--- config.mk ---
export PLATFORM = asap7
export DESIGN_NAME = ped_request_unit_flat
export DESIGN_NICKNAME = d
export VERILOG_FILES = /design/src/rtl/ped_request_unit_if.sv /design/src/rtl/ped_request_unit.sv /design/src/flat_wrapper.sv
export SDC_FILE = /design/constraint.sdc
export NUM_CORES = 1
export LEC_CHECK = 0
export BUFFER_PORTS_ARGS = -buffer_cell BUFx3_ASAP7_75t_R
export CORE_UTILIZATION = 60
export CORNER = WC
export CTS_CLUSTER_DIAMETER = 8
export DETAILED_ROUTE_END_ITERATION = 6
export PLACE_DENSITY_LB_ADDON = 0.05
export SLEW_MARGIN = 20
export SYNTH_ARGS = -nofsm -noshare
export SYNTH_HDL_FRONTEND = slang
export SYNTH_SLANG_ARGS = --single-unit
export TNS_END_PERCENT = 100
--- constraint.sdc ---
# times in ps, capacitances in fF
create_clock -name CLK -period 1090 [get_ports CLK]
set_input_delay 109 -clock CLK [delete_from_list [all_inputs] [get_ports CLK]]
set_output_delay 109 -clock CLK [all_outputs]
set_load 0.5 [all_outputs]
--- src/rtl/ped_request_unit_if.sv ---
// Pedestrian request bus: buttons in, request/grant handshake,
// and button indicator LEDs out.
interface ped_request_unit_if #(
  parameter int N_CH = 3
);
  logic            en;
  logic [N_CH-1:0] btn_raw;
  logic [N_CH-1:0] grant;
  logic [N_CH-1:0] req;
  logic [N_CH-1:0] led_green;
  logic [N_CH-1:0] led_red;

  modport master (
    output en,
    output btn_raw,
    output grant,
    input  req,
    input  led_green,
    input  led_red
  );

  modport slave (
    input  en,
    input  btn_raw,
    input  grant,
    output req,
    output led_green,
    output led_red
  );
endinterface

--- src/rtl/ped_request_unit.sv ---
// Pedestrian button conditioning, request latching and LED drive.
// One sync/debounce/FSM lane per channel, shared blink generator.
module ped_request_unit #(
  parameter int N_CH            = 3,
  parameter int DEBOUNCE_CYCLES = 200,
  parameter int BLINK_HALF      = 2500
) (
  input logic CLK,
  input logic reset,
  ped_request_unit_if.slave bus
);

  localparam int CW = $clog2(DEBOUNCE_CYCLES);
  localparam int BW = (BLINK_HALF > 1) ? $clog2(BLINK_HALF) : 1;
  localparam logic [CW-1:0] CNT_TOP = CW'(DEBOUNCE_CYCLES - 1);
  localparam logic [BW-1:0] BLK_TOP = BW'(BLINK_HALF - 1);

  typedef enum logic [1:0] {
    IDLE    = 2'd0,
    PENDING = 2'd1,
    SERVING = 2'd2
  } st_t;

  logic [BW-1:0] bcnt;
  logic          blink;
  logic          wrap;
  logic          blink_nxt;

  assign wrap      = (bcnt == BLK_TOP);
  assign blink_nxt = wrap ? ~blink : blink;

  // Free-running blink phase, independent of en.
  always_ff @(posedge CLK) begin
    if (reset) begin
      bcnt  <= '0;
      blink <= 1'b1;
    end else begin
      bcnt  <= wrap ? '0 : bcnt + 1'b1;
      blink <= blink_nxt;
    end
  end

  for (genvar i = 0; i < N_CH; i++) begin : g_ch
    logic          s1;
    logic          s2;
    logic          db;
    logic          db_q;
    logic [CW-1:0] cnt;
    logic          press;
    st_t           st;
    st_t           st_nxt;
    logic          req_q;
    logic          green_q;
    logic          red_q;

    // Two-flop synchronizer for the asynchronous button level.
    always_ff @(posedge CLK) begin
      if (reset) begin
        s1 <= 1'b0;
        s2 <= 1'b0;
      end else begin
        s1 <= bus.btn_raw[i];
        s2 <= s1;
      end
    end

    // Accept a level change only after enough consecutive samples.
    always_ff @(posedge CLK) begin
      if (reset) begin
        db   <= 1'b0;
        db_q <= 1'b0;
        cnt  <= '0;
      end else begin
        db_q <= db;
        if (s2 == db) begin
          cnt <= '0;
        end else if (cnt == CNT_TOP) begin
          db  <= s2;
          cnt <= '0;
        end else begin
          cnt <= cnt + 1'b1;
        end
      end
    end

    assign press = db & ~db_q;

    // Next channel state; a grant outranks a coincident press.
    always_comb begin
      st_nxt = st;
      if (!bus.en) begin
        st_nxt = IDLE;
      end else begin
        unique case (st)
          IDLE: begin
            if (bus.grant[i])
              st_nxt = SERVING;
            else if (press)
              st_nxt = PENDING;
          end
          PENDING: begin
            if (bus.grant[i])
              st_nxt = SERVING;
          end
          SERVING: begin
            if (!bus.grant[i])
              st_nxt = IDLE;
          end
          default: st_nxt = IDLE;
        endcase
      end
    end

    // Channel state and its registered indicator outputs.
    always_ff @(posedge CLK) begin
      if (reset) begin
        st      <= IDLE;
        req_q   <= 1'b0;
        green_q <= 1'b0;
        red_q   <= 1'b1;
      end else begin
        st      <= st_nxt;
        req_q   <= (st_nxt == PENDING);
        green_q <= (st_nxt == SERVING);
        unique case (st_nxt)
          PENDING: red_q <= blink_nxt;
          SERVING: red_q <= 1'b0;
          default: red_q <= 1'b1;
        endcase
      end
    end

    assign bus.req[i]       = req_q;
    assign bus.led_green[i] = green_q;
    assign bus.led_red[i]   = red_q;
  end

endmodule

--- src/flat_wrapper.sv ---
// flat-port wrapper written by rule: the top's interface ports become plain ports
module ped_request_unit_flat 
#(
  parameter int N_CH            = 3,
  parameter int DEBOUNCE_CYCLES = 200,
  parameter int BLINK_HALF      = 2500
)
  (CLK, reset, bus_en, bus_btn_raw, bus_grant, bus_req, bus_led_green, bus_led_red);
  ped_request_unit_if #(.N_CH(N_CH)) bus_i ();
  input logic CLK;
  input logic reset;
  input wire logic [$bits(bus_i.en)-1:0] bus_en;
  input wire logic [$bits(bus_i.btn_raw)-1:0] bus_btn_raw;
  input wire logic [$bits(bus_i.grant)-1:0] bus_grant;
  output wire logic [$bits(bus_i.req)-1:0] bus_req;
  output wire logic [$bits(bus_i.led_green)-1:0] bus_led_green;
  output wire logic [$bits(bus_i.led_red)-1:0] bus_led_red;
  assign bus_i.en = bus_en;
  assign bus_i.btn_raw = bus_btn_raw;
  assign bus_i.grant = bus_grant;
  assign bus_req = bus_i.req;
  assign bus_led_green = bus_i.led_green;
  assign bus_led_red = bus_i.led_red;
  ped_request_unit #(.N_CH(N_CH), .DEBOUNCE_CYCLES(DEBOUNCE_CYCLES), .BLINK_HALF(BLINK_HALF)) u_core (.CLK(CLK), .reset(reset), .bus(bus_i));
endmodule
* Word level (Yosys, flattened, before mapping)
Index checks and enable logic that the tools add are counted.
** Storage, ports and cells
- Latch bits :: 0
- Memory bits (writable) :: 0
- ROM bits :: 0
- Bits of input ports :: 9
- Register bits after elaboration :: 64
- Memories :: 0
** Cells by class
- Bitwise gates (word level) :: 10
- $mul :: 0
- $add $sub $neg :: 4
- Div/mod/pow operators :: 0
- Shift-type cells :: 0
- Reductions and logical operators :: 10
- Mux-type cells :: 22
- Equality and inequality tests :: 19
- $lt $le $gt $ge :: 0
** Operators by type and width (count)
- 2-to-1 mux 2 bit :: 15
- adder 8 x 1 -> 8 bit (second input constant) :: 3
- equality test 8 bit (second input constant) :: 3
- case mux 2 bit (3 select lines) :: 3
- adder 12 x 1 -> 12 bit (second input constant) :: 1
- equality test 12 bit (second input constant) :: 1
- equality test 2 x 1 -> 1 bit (second input constant) :: 6
- equality test 2 bit (second input constant) :: 6
- OR reduction 3 bit :: 3
- NOT 1 bit :: 7
- zero test 2 bit :: 3
- case mux 1 bit (2 select lines) :: 3
- AND reduction 2 bit :: 3
- bitwise AND 1 bit :: 3
- equality test 1 bit :: 3
- OR reduction 2 bit :: 1
- 2-to-1 mux 1 bit :: 1

* Longest topological paths before layout
Gate-level depths: netlist of the first run.
- Depth in word-level cells :: 8
- Gate-level depth with buffers :: 6
- Mapped depth without buffers :: 4

* Least setup slack after synthesis of the first run
Ideal clock, no wire load.
- Kind :: reg2reg
- Start :: reg u_core.bcnt[0]
- End :: reg u_core.bcnt[9]
- Period minus slack after synthesis :: 406.1 ps
- Arrival :: 378.5 ps
- Setup slack :: 683.9 ps
- Buffers on the path :: 1
- Required time :: 1062.4 ps
- Stages on the path, launching flop included :: 6
- Path through :: DFFHQNx1 OR5x1 BUFx3 OR5x1 XOR2x2 AND2x4
** Between the ends
- Word-level cells in the longest chain between the ends :: 2
** Ends and longest elaborated chain
- from (decl) :: RTL line ped_request_unit.sv:24 : logic [BW-1:0] bcnt;
- from (signal assigned) :: RTL line ped_request_unit.sv:38 : bcnt <= wrap ? '0 : bcnt + 1'b1;
- parallel branches: the longest is 2 deep, another holds adder 12 x 1 -> 12 bit
Parallel ways; which one is timed is not known.
A chain may end at the register's enable or synchronous reset.

* Worst setup path after layout of the first run
Same ends and word-level chain as after synthesis.

==> impl_results.md, run 1 <==
- Status: finished, final reports clean
- First-pass GRT wire length: 777 um
- CP endpoint kind: flip-flop
- Height of the chip: 9.695 um
- Area after DPL: about 37 sq um
- Worst Slack Setup Final: 661.4 ps
- Hold WS: 40.85 ps
- Skew final: 8.539 ps
- Die Area: 93.99 sq um
- Power share of the combinational group: 4.6%
- Pin count of the biggest net entering global routing: 17
- Post-DR wirelength/cell: approximately 1.4 um
- Synth area leaders: DFFHQNx1, AND3x1, NAND2x1, AND2x2, XOR2x2
- Grt total ovfl: 0
- Critical-path top delay cell: DFFHQNx1
- Asr flop ratio synth: 0%
- Worst Path Arrival: 496 ps
- Slew headroom: 50.83%
- Setup violators final: 0
- Antenna diodes: 0
- LEAKAGE: 0.4715 uW
- Post-CTS setup buffer count: 0
- Biggest cell delay along the critical path: about 120 ps
- Avg Cell Area, Syn: 0.1399 sq um
- Pre-CTS setup slack: about 670 ps
- Placed Cells incl. Taps: a little over 300
- Final Hold Viols: 0
- Period utilization: about two fifths
- Critical path buffers and inverters: 0
- Worst-path clk slew: 45 ps
- RSZ-0062 raised after global routing: false
- Vias in the first global route: 1,840
- Register-to-register setup slack: 661 ps
- CP max FO: 7
- Num CTS Buffers: 9
- Netlist cell types: 26
- # nets final: 271
- All-Layer GR Usage: 6.291%
- I/O Buffers: 17
- CP top delay family: simple AND/OR/NAND/NOR gates
- Path category of the worst min-delay check: primary input to flip-flop
- Crit Reg-Reg Startpoint: u_core.bcnt[0]
- # H-tree levels: 3
- Fin. max-slew vios: 0
- Clock Path Buffers: 2
- # resized after CTS: 0
- Pwr dens: roughly 2200 mW/mm^2
- FMAX: about 2.3 GHz
- HP Start: bus_btn_raw[2]
- Worst VDD drop: 0.0005305 V
- Mapped Area: between 30 and 40 sq um
- Net Switching: 19.00 uW
- Routability Congestion: between 0.5 and 0.6
- Switching Fraction: 22.13%
- Gate Count Post-Synth: 254
- Core Rows: 28
- Detail Route Antenna Nets: 0
- Vias per cell: 6.137
- Dpl hpwl: 324.5 um
- Synth cell count leaders: DFFHQNx1, AND3x1, NAND2x1
- Int Power: 66.35 uW
- Yosys Warn Count: 1
- Setup Crit Path Kind: flip-flop to flip-flop
- Prevailing post-synth register cell: DFFHQNx1
- Max-cap viol count: 0
- Initial core utilization: 61.29%
- Hold Path End: u_core.g_ch[2].s1
- Layout area overhead: 8.454%
- Crit path time final: 428.6 ps
- Clk pwr share: 36.2%
- Fin cells: around 320
- Reg power frac: 59.2%
- Worst R2R End: u_core.bcnt[9]
- Root Buffer: BUFx2
- Synth top area share: between 40 and 50%
- Number of detailed-route iterations in the first pass: 3
- Remaining DRCs: 0
- Dominant cell by count in the synthesized netlist: DFFHQNx1
- Core ar.: 57.97 sq um
- Worst path cell trace: OR5x1, OR5x1, XOR2x2, AND2x4
- Synthesized flop and latch total: 58
- Worst r2r path cells: 4
- Cell taking the most area after synthesis: DFFHQNx1
- IO Count: 18
- Clk sink count: 58
- CTS tree: done
- Insertion delay to the later sink of the worst-skew pair: 88 ps
- CTS Hold Bufs: 0
- Worst-Margin Slew: 157.3 ps
- Ratio of cells with drive above 1 in the final layout: 31.58%
- Hold Path Cell Cnt: 2
- Most used cell, CP: OR5x1
- Setup TNS Final: 0 ps
- Initial DRC count: 46
- Chip width: 9.695 um
- Synthesized Nets: 263
- Crit path launch type: flip-flop
- Vias: ~2,000
- Required @ worst endpoint: 1157 ps
- Sequential element share of the synthesized area: 47.60%
- Fillers: just over 300
- WL final: 458 um
- Post-layout instance area: approximately 39 sq um
-- area by class of cell --
type	count	area (sq um)	area share (%)
Timing Repair Buffer	17	1.487	3.859
Clock buffer	14	1.283	3.330
Tap cell	56	1.633	4.238
Sequential cell	58	16.91	43.89
Multi-Input combinational cell	155	16.23	42.11
Inverter	21	0.9185	2.384
Clock inverter	1	0.07290	0.1892
-- through the flow --
step / util [%] / total power (uW)
after floorplan: - / 56.06
after global placement: 64.13 / 56.88
after detailed placement: 64.13 / 56.90
after CTS: 66.47 / 86.25
after global routing: 66.47 / 87.91
final: 66.47 / 85.82
-- power by group through the flow --
stage                     logic, uW  clock network (uW)  registers, uW
after CTS                      4.01                31.4           50.8
final                          3.96                31.0           50.8
after floorplan                3.22                   0           52.8
after detailed placement       3.98                   0           52.9
after global placement         3.97                   0           52.9
after global routing           4.16                32.9           50.9
-- worst max path at each step --
stage / start / endpoint / slack (ps) / cells past startpoint
5_1_grt: u_core.bcnt[0] / u_core.bcnt[9] / 651 / 4
3_3_place_gp: reset / u_core.g_ch[2].red_q / 676 / 5
4_1_cts: u_core.bcnt[0] / u_core.bcnt[9] / 663 / 4
2_1_floorplan: u_core.bcnt[0] / u_core.bcnt[9] / 684 / 5
6_report: u_core.bcnt[0] / u_core.bcnt[9] / 661 / 4
3_5_place_dp: reset / u_core.g_ch[2].red_q / 670 / 5
-- layer usage --
layer | global-route usage (%) | up-vias | wire (um)
M3 | 11.26 | 71 | 204
M1 | - | 855 | -
M6 | 0 | 0 | 0
M7 | 0 | - | 0
M5 | 2.990 | 0 | 14
M4 | 1.771 | 18 | 23
M2 | 14.97 | 1032 | 215
-- flip-flops by register name, indices dropped and copies added, names as in the netlist --
name	cells
u_core.bcnt	12
u_core.blink	1
u_core.g_ch.cnt	24
u_core.g_ch.db	3
u_core.g_ch.db_q	3
u_core.g_ch.green_q	2
u_core.g_ch.red_q	3
u_core.g_ch.req_q	1
u_core.g_ch.s1	3
u_core.g_ch.s2	3
u_core.g_ch.st	3
-- cell families (layout without fill, tap and decap cells) --
group	Yosys count	after routing	share of synthesized area, %
AO/OA/AOI/OAI	24	24	8.371
flip-flops	58	58	47.60
XOR/XNOR	13	13	5.868
AND/OR/NAND/NOR	118	118	31.43
buffers and inverters	41	53	6.730
-- cell usage in the layout (no fill, tap or decap), drive strengths merged --
master  instances
AND4            3
OR5             9
NAND2          23
OAI21           7
INV            22
OR3             8
AND2           20
OR2             8
XNOR2           3
AOI21           3
DFFHQN         58
AND3           27
OR4             5
AND5            1
OA211           3
AO21            4
NAND3           1
AO31            3
XOR2           10
BUF            31
NOR3            4
NOR2            9
OA21            4
Power figures use the tool's default switching activity.
==> inputs of run 2 (changes only) <==
- CORE_UTILIZATION: 60 -> 59
- clock period: 1090 -> 450 ps (I/O delays scaled with it)
==> run 2 against run 1 <==
  * Sequential share of layout area fell by 2.0 points
  * Critical endpoint is now u_core.bcnt[8]
  * Highest routed layer unchanged
  * First-iteration DRC count fell by 39%
  * Clock-buffer cell count rose by 1
==> impl_results.md, run 2 (synthesis results as in run 1) <==
- Status: finished, final reports clean
- Placed Cells incl. Taps: 311
- Pin count of the biggest net entering global routing: 17
- Skew final: 9.660 ps
- Vias per cell: 5.970
- M4 usage: 3.163%
- Detail Route Antenna Nets: 0
- Chip width: 9.760 um
- Max reg flops: 24
- # resized after CTS: 0
- Core Rows: 28
- Vias in the first global route: 1,922
- Critical path buffers and inverters: 1
- Commonest non-fill, non-tap cell in the layout: DFFHQNx1
- First-pass GRT wire length: 821 um
- Largest registers: u_core.g_ch.cnt (24), u_core.bcnt (12)
- WL final: 466 um
- Crit path launch type: flip-flop
- Most frequent cells in the layout: DFFHQNx1, AND3x1, BUFx2
- Clk sink count: 58
- Worst Path Arrival: 469 ps
- Worst-path clk slew: 48 ps
- Final Hold Viols: 0
- CTS tree: done
- Worst Slack Setup Final: 48.76 ps
- Num CTS Buffers: 9
- Largest Register: u_core.g_ch.cnt
- Worst path cell trace: OR5x1, BUFx2, OR4x1, NAND2x1, AND3x1
- Hold Path Cell Cnt: 3
- Grt total ovfl: 0
- Max-cap viol count: 0
- CP max FO: 7
- CP top delay family: simple AND/OR/NAND/NOR gates
- Ratio of cells with drive above 1 in the final layout: 35.46%
- Initial DRC count: 28
- Vias: 2,018
- Post-DR wirelength/cell: 1.379 um
- Critical path depth in cells: 5
- Number of detailed-route iterations in the first pass: 3
- All-Layer GR Usage: 6.669%
- Pre-CTS setup slack: 58.47 ps
- Path category of the worst min-delay check: primary input to flip-flop
- Routability Congestion: 0.5368
- IO Count: 18
- Dpl hpwl: 324.4 um
- Antenna diodes: 0
- Height of the chip: 9.760 um
- CP endpoint kind: flip-flop
- RSZ-0062 raised after global routing: false
- Root Buffer: BUFx2
- Fin cells: ~340
- Setup Crit Path Kind: flip-flop to flip-flop
- Slew headroom: 49.29%
- Critical-path top delay cell: DFFHQNx1
- # nets final: between 200 and 300
- Busiest grt layer: M2
- Layout area overhead: 13.50%
- Pwr dens: between 5000 and 6000 mW/mm^2
- Fin. max-slew vios: 0
- Required @ worst endpoint: 518 ps
- Hold WS: 7.373 ps
- Setup violators final: 0
- Setup TNS Final: 0 ps
- M3 GRT Util: 11.78%
- # H-tree levels: 3
- M2 Use GR: about 15%
- Period utilization: between 80% and 90%
- Remaining DRCs: 0
- Initial core utilization: 60.86%
- FMAX: 2.492 GHz
- Worst r2r path cells: 5
- Biggest cell delay along the critical path: approximately 120 ps
- Crit path time final: 401.2 ps
- Die Area: 95.26 sq um
- Core ar.: ~60 sq um
- Clock Path Buffers: 2
- Insertion delay to the later sink of the worst-skew pair: 92 ps
- I/O Buffers: 17
- Worst-Margin Slew: 162.3 ps
- LEAKAGE: 0.5056 uW
- Worst VDD drop: ~0.0019 V
[run 2: changes by cell type in the layout (fill, tap and decap cells not counted), sizes merged]
| cell | change |
|---|---|
| BUF | +16 |
[run 2: cell type report]
type	instances	area, sq um
fillers	301	18.05
inverters	21	0.9185
flip-flops and latches	58	16.91
clock inverters	1	0.07290
multi-input cells	155	16.23
clock buffers	15	1.983
repair buffers	32	2.581
well taps	56	1.633
[run 2: repair_timing]
action | CTS | global route
hold buffers | 11 | 0
endpoints found under the hold margin | 13 | 0
setup buffers | 0 | 0
[run 2: through the flow]
| stage | utilization [%] | total power [uW] | area [sq um] |
|---|---|---|---|
| 6_report | 69.08 | 241.2 | 40.33 |
| 2_1_floorplan | - | 135.2 | 35.53 |
| 4_1_cts | 69.08 | 242.7 | 40.33 |
| 3_3_place_gp | 64.19 | 137.2 | 37.47 |
| 5_1_grt | 69.08 | 246.6 | 40.33 |
| 3_5_place_dp | 64.19 | 137.3 | 37.47 |
[run 2: where the power goes]
group	internal, uW	switching (uW)	total, uW
Sequential	121	1.62	123
Clock	64.5	43.3	108
Combinational	5.99	4.31	10.6
[run 2: final timing paths]
check,start,to,slack [ps]
worst max register to register,u_core.bcnt[0],u_core.bcnt[8],49
worst min-delay path,reset,u_core.g_ch[1].s2,7
worst min register to register,u_core.g_ch[2].s1,u_core.g_ch[2].s2,66
worst max-delay path,u_core.bcnt[0],u_core.bcnt[8],49
[run 2: metal layers]
metal / up-vias / wire, um
M6: 0 / 0
M1: 886 / -
M7: - / 0
M4: 14 / 25
M2: 1063 / 216
M5: 0 / 13
M3: 55 / 211
[run 2: worst min-delay path: stages]
cell and delay [ps]:
BUFx2 19, BUFx3 39, NOR2x1 21
==> inputs of run 3 (changes only) <==
- RECOVER_POWER: unset -> 50
==> run 3 against run 2 <==
  * Total power is 0.11% lower
  * Clock power hardly changed
  * Critical path depth stayed put
  * Clock-buffer cell count stayed put
  * Sequential power hardly changed
  * Routed wire length stayed put
  * Combinational power hardly changed
  * Non-clock buffer count stayed put
  * Register-to-register slack hardly changed
  * Sequential cell count stayed put
  * Critical path type unchanged
==> impl_results.md, run 3 (synthesis results as in run 1) <==
- Height of the chip: slightly below 10 um
- # nets final: between 200 and 300
- M4 routed WL: 29 um
- Setup Crit Path Kind: flip-flop to flip-flop
- Uppermost layer routed: M5
- Remaining DRCs: 0
- Number of detailed-route iterations in the first pass: 3
- Grt total ovfl: 0
- Worst path cell trace: OR5x1, BUFx2, OR4x1, NAND2x1, AND3x1
- Period utilization: 89.29%
- Crit path launch type: flip-flop
- LEAKAGE: around 0.50 uW
- Dpl hpwl: 324.4 um
- Max-cap viol count: 0
- Vias per cell: around 6
- Biggest cell delay along the critical path: 118 ps
- Vias: 2,034
- All-Layer GR Usage: 6.669%
- Root Buffer: BUFx2
- CP endpoint kind: flip-flop
- Post-CTS setup buffer count: 0
- Core ar.: 58.38 sq um
- Worst VDD drop: 0.001861 V
- # resized after CTS: 0
- Commonest non-fill, non-tap cell in the layout: DFFHQNx1
- Skew final: 9.654 ps
- Int Power: 191.2 uW
- Clock Path Buffers: 2
- Layout area overhead: 13.09%
- Pwr Total: 240.9 uW
- FMAX: ~2.5 GHz
- CP max FO: 7
- WL final: 466 um
- CTS Hold Bufs: 11
- # H-tree levels: 3
- DR WL M3: 212 um
- Initial DRC count: 22
- CP top delay family: simple AND/OR/NAND/NOR gates
- CTS tree: done
- I/O Buffers: 17
- Largest Register: u_core.g_ch.cnt
- Post-DR wirelength/cell: ~1.4 um
- Ratio of cells with drive above 1 in the final layout: 35.46%
- Core Rows: 28
- Initial core utilization: 60.86%
- Setup violators final: 0
- Crit path time final: 401.8 ps
- Worst-path clk slew: 48 ps
- Clk pwr share: ~45%
- Final Hold Viols: 0
- Clk sink count: 58
- Detail Route Antenna Nets: 0
- Largest registers: u_core.g_ch.cnt (24), u_core.bcnt (12)
- RSZ-0062 raised after global routing: false
- Fillers: 307
- Most frequent cells in the layout: DFFHQNx1, BUFx2, AND3x1
- Pin count of the biggest net entering global routing: 17
- Worst Path Arrival: 470 ps
- Die Area: 95.26 sq um
- Switching Fraction: 20.42%
- Reg power frac: 51.0%
- Setup TNS Final: 0 ps
- Num CTS Buffers: 9
- Critical path buffers and inverters: 1
- Antenna diodes: 0
- Path category of the worst min-delay check: primary input to flip-flop
- IO Count: 18
- Worst-Margin Slew: 165.4 ps
- Required @ worst endpoint: 518 ps
- Net Switching: approximately 50 uW
- First-pass GRT wire length: approximately 820 um
- Max reg flops: 24
- Slew headroom: 48.33%
- Status: finished, final reports clean
- Insertion delay to the later sink of the worst-skew pair: 92 ps
- Pwr dens: 5996 mW/mm^2
- Power share of the combinational group: 4.3%
- Vias in the first global route: 1,922
- Routability Congestion: between 0.5 and 0.6
- DRT M2 WL: 211 um
- Critical-path top delay cell: DFFHQNx1
- Chip width: 9.760 um
- Fin. max-slew vios: 0
==> run 3: final cells by class <==
cell class              instances  area, sq um  area share (%)
clock buffers                  15        1.983           4.935
clock inverters                 1      0.07290          0.1814
inverters                      21       0.9185           2.286
multi-input cells             155        16.23           40.38
flip-flops and latches         58        16.91           42.09
well taps                      56        1.633           4.064
repair buffers                 32        2.435           6.060
==> run 3: per-stage QoR <==
| stage | hold slack [ps] | util, % | area, sq um | std cells | worst slack [ps] |
|---|---|---|---|---|---|
| after floorplan | 54.63 | - | 35.53 | 254 | 43.87 |
| after global placement | 71.93 | 64.19 | 37.47 | 311 | 62.37 |
| after detailed placement | 72.65 | 64.19 | 37.47 | 311 | 58.47 |
| after CTS | 4.121 | 69.08 | 40.33 | 338 | 50.45 |
| after global routing | 4.677 | 68.83 | 40.18 | 338 | 38.78 |
| final | 11.74 | 68.83 | 40.18 | 338 | 48.21 |
==> run 3: power by group through the flow <==
stage / clock network (uW) / registers, uW / logic [uW]
floorplan: 0 / 128 / 7.37
global placement: 0 / 128 / 9.41
detailed placement: 0 / 128 / 9.44
CTS: 109 / 123 / 10.7
global route: 113 / 123 / 10.9
finish: 108 / 123 / 10.4
==> run 3: final timing paths <==
| path | from | endpoint | slack [ps] | depth (start not counted) |
|---|---|---|---|---|
| max | u_core.bcnt[0] | u_core.bcnt[8] | 48 | 5 |
| min | bus_en | u_core.g_ch[2].green_q | 12 | 3 |
| max reg2reg | u_core.bcnt[0] | u_core.bcnt[8] | 48 | 5 |
| min reg2reg | u_core.g_ch[2].s1 | u_core.g_ch[2].s2 | 66 | 1 |
==> run 3: worst register-to-register path, stage delays in order (launching register included) <==
cell	delay, ps
DFFHQNx1	118
OR5x1	84
BUFx2	47
OR4x1	69
NAND2x1	20
AND3x1	40
==> run 3: metal layers <==
metal,vias to the layer above,GRT usage (%)
M6,0,0
M4,14,3.163
M7,-,0
M5,0,2.463
M1,886,-
M2,1073,15.48
M3,61,11.78
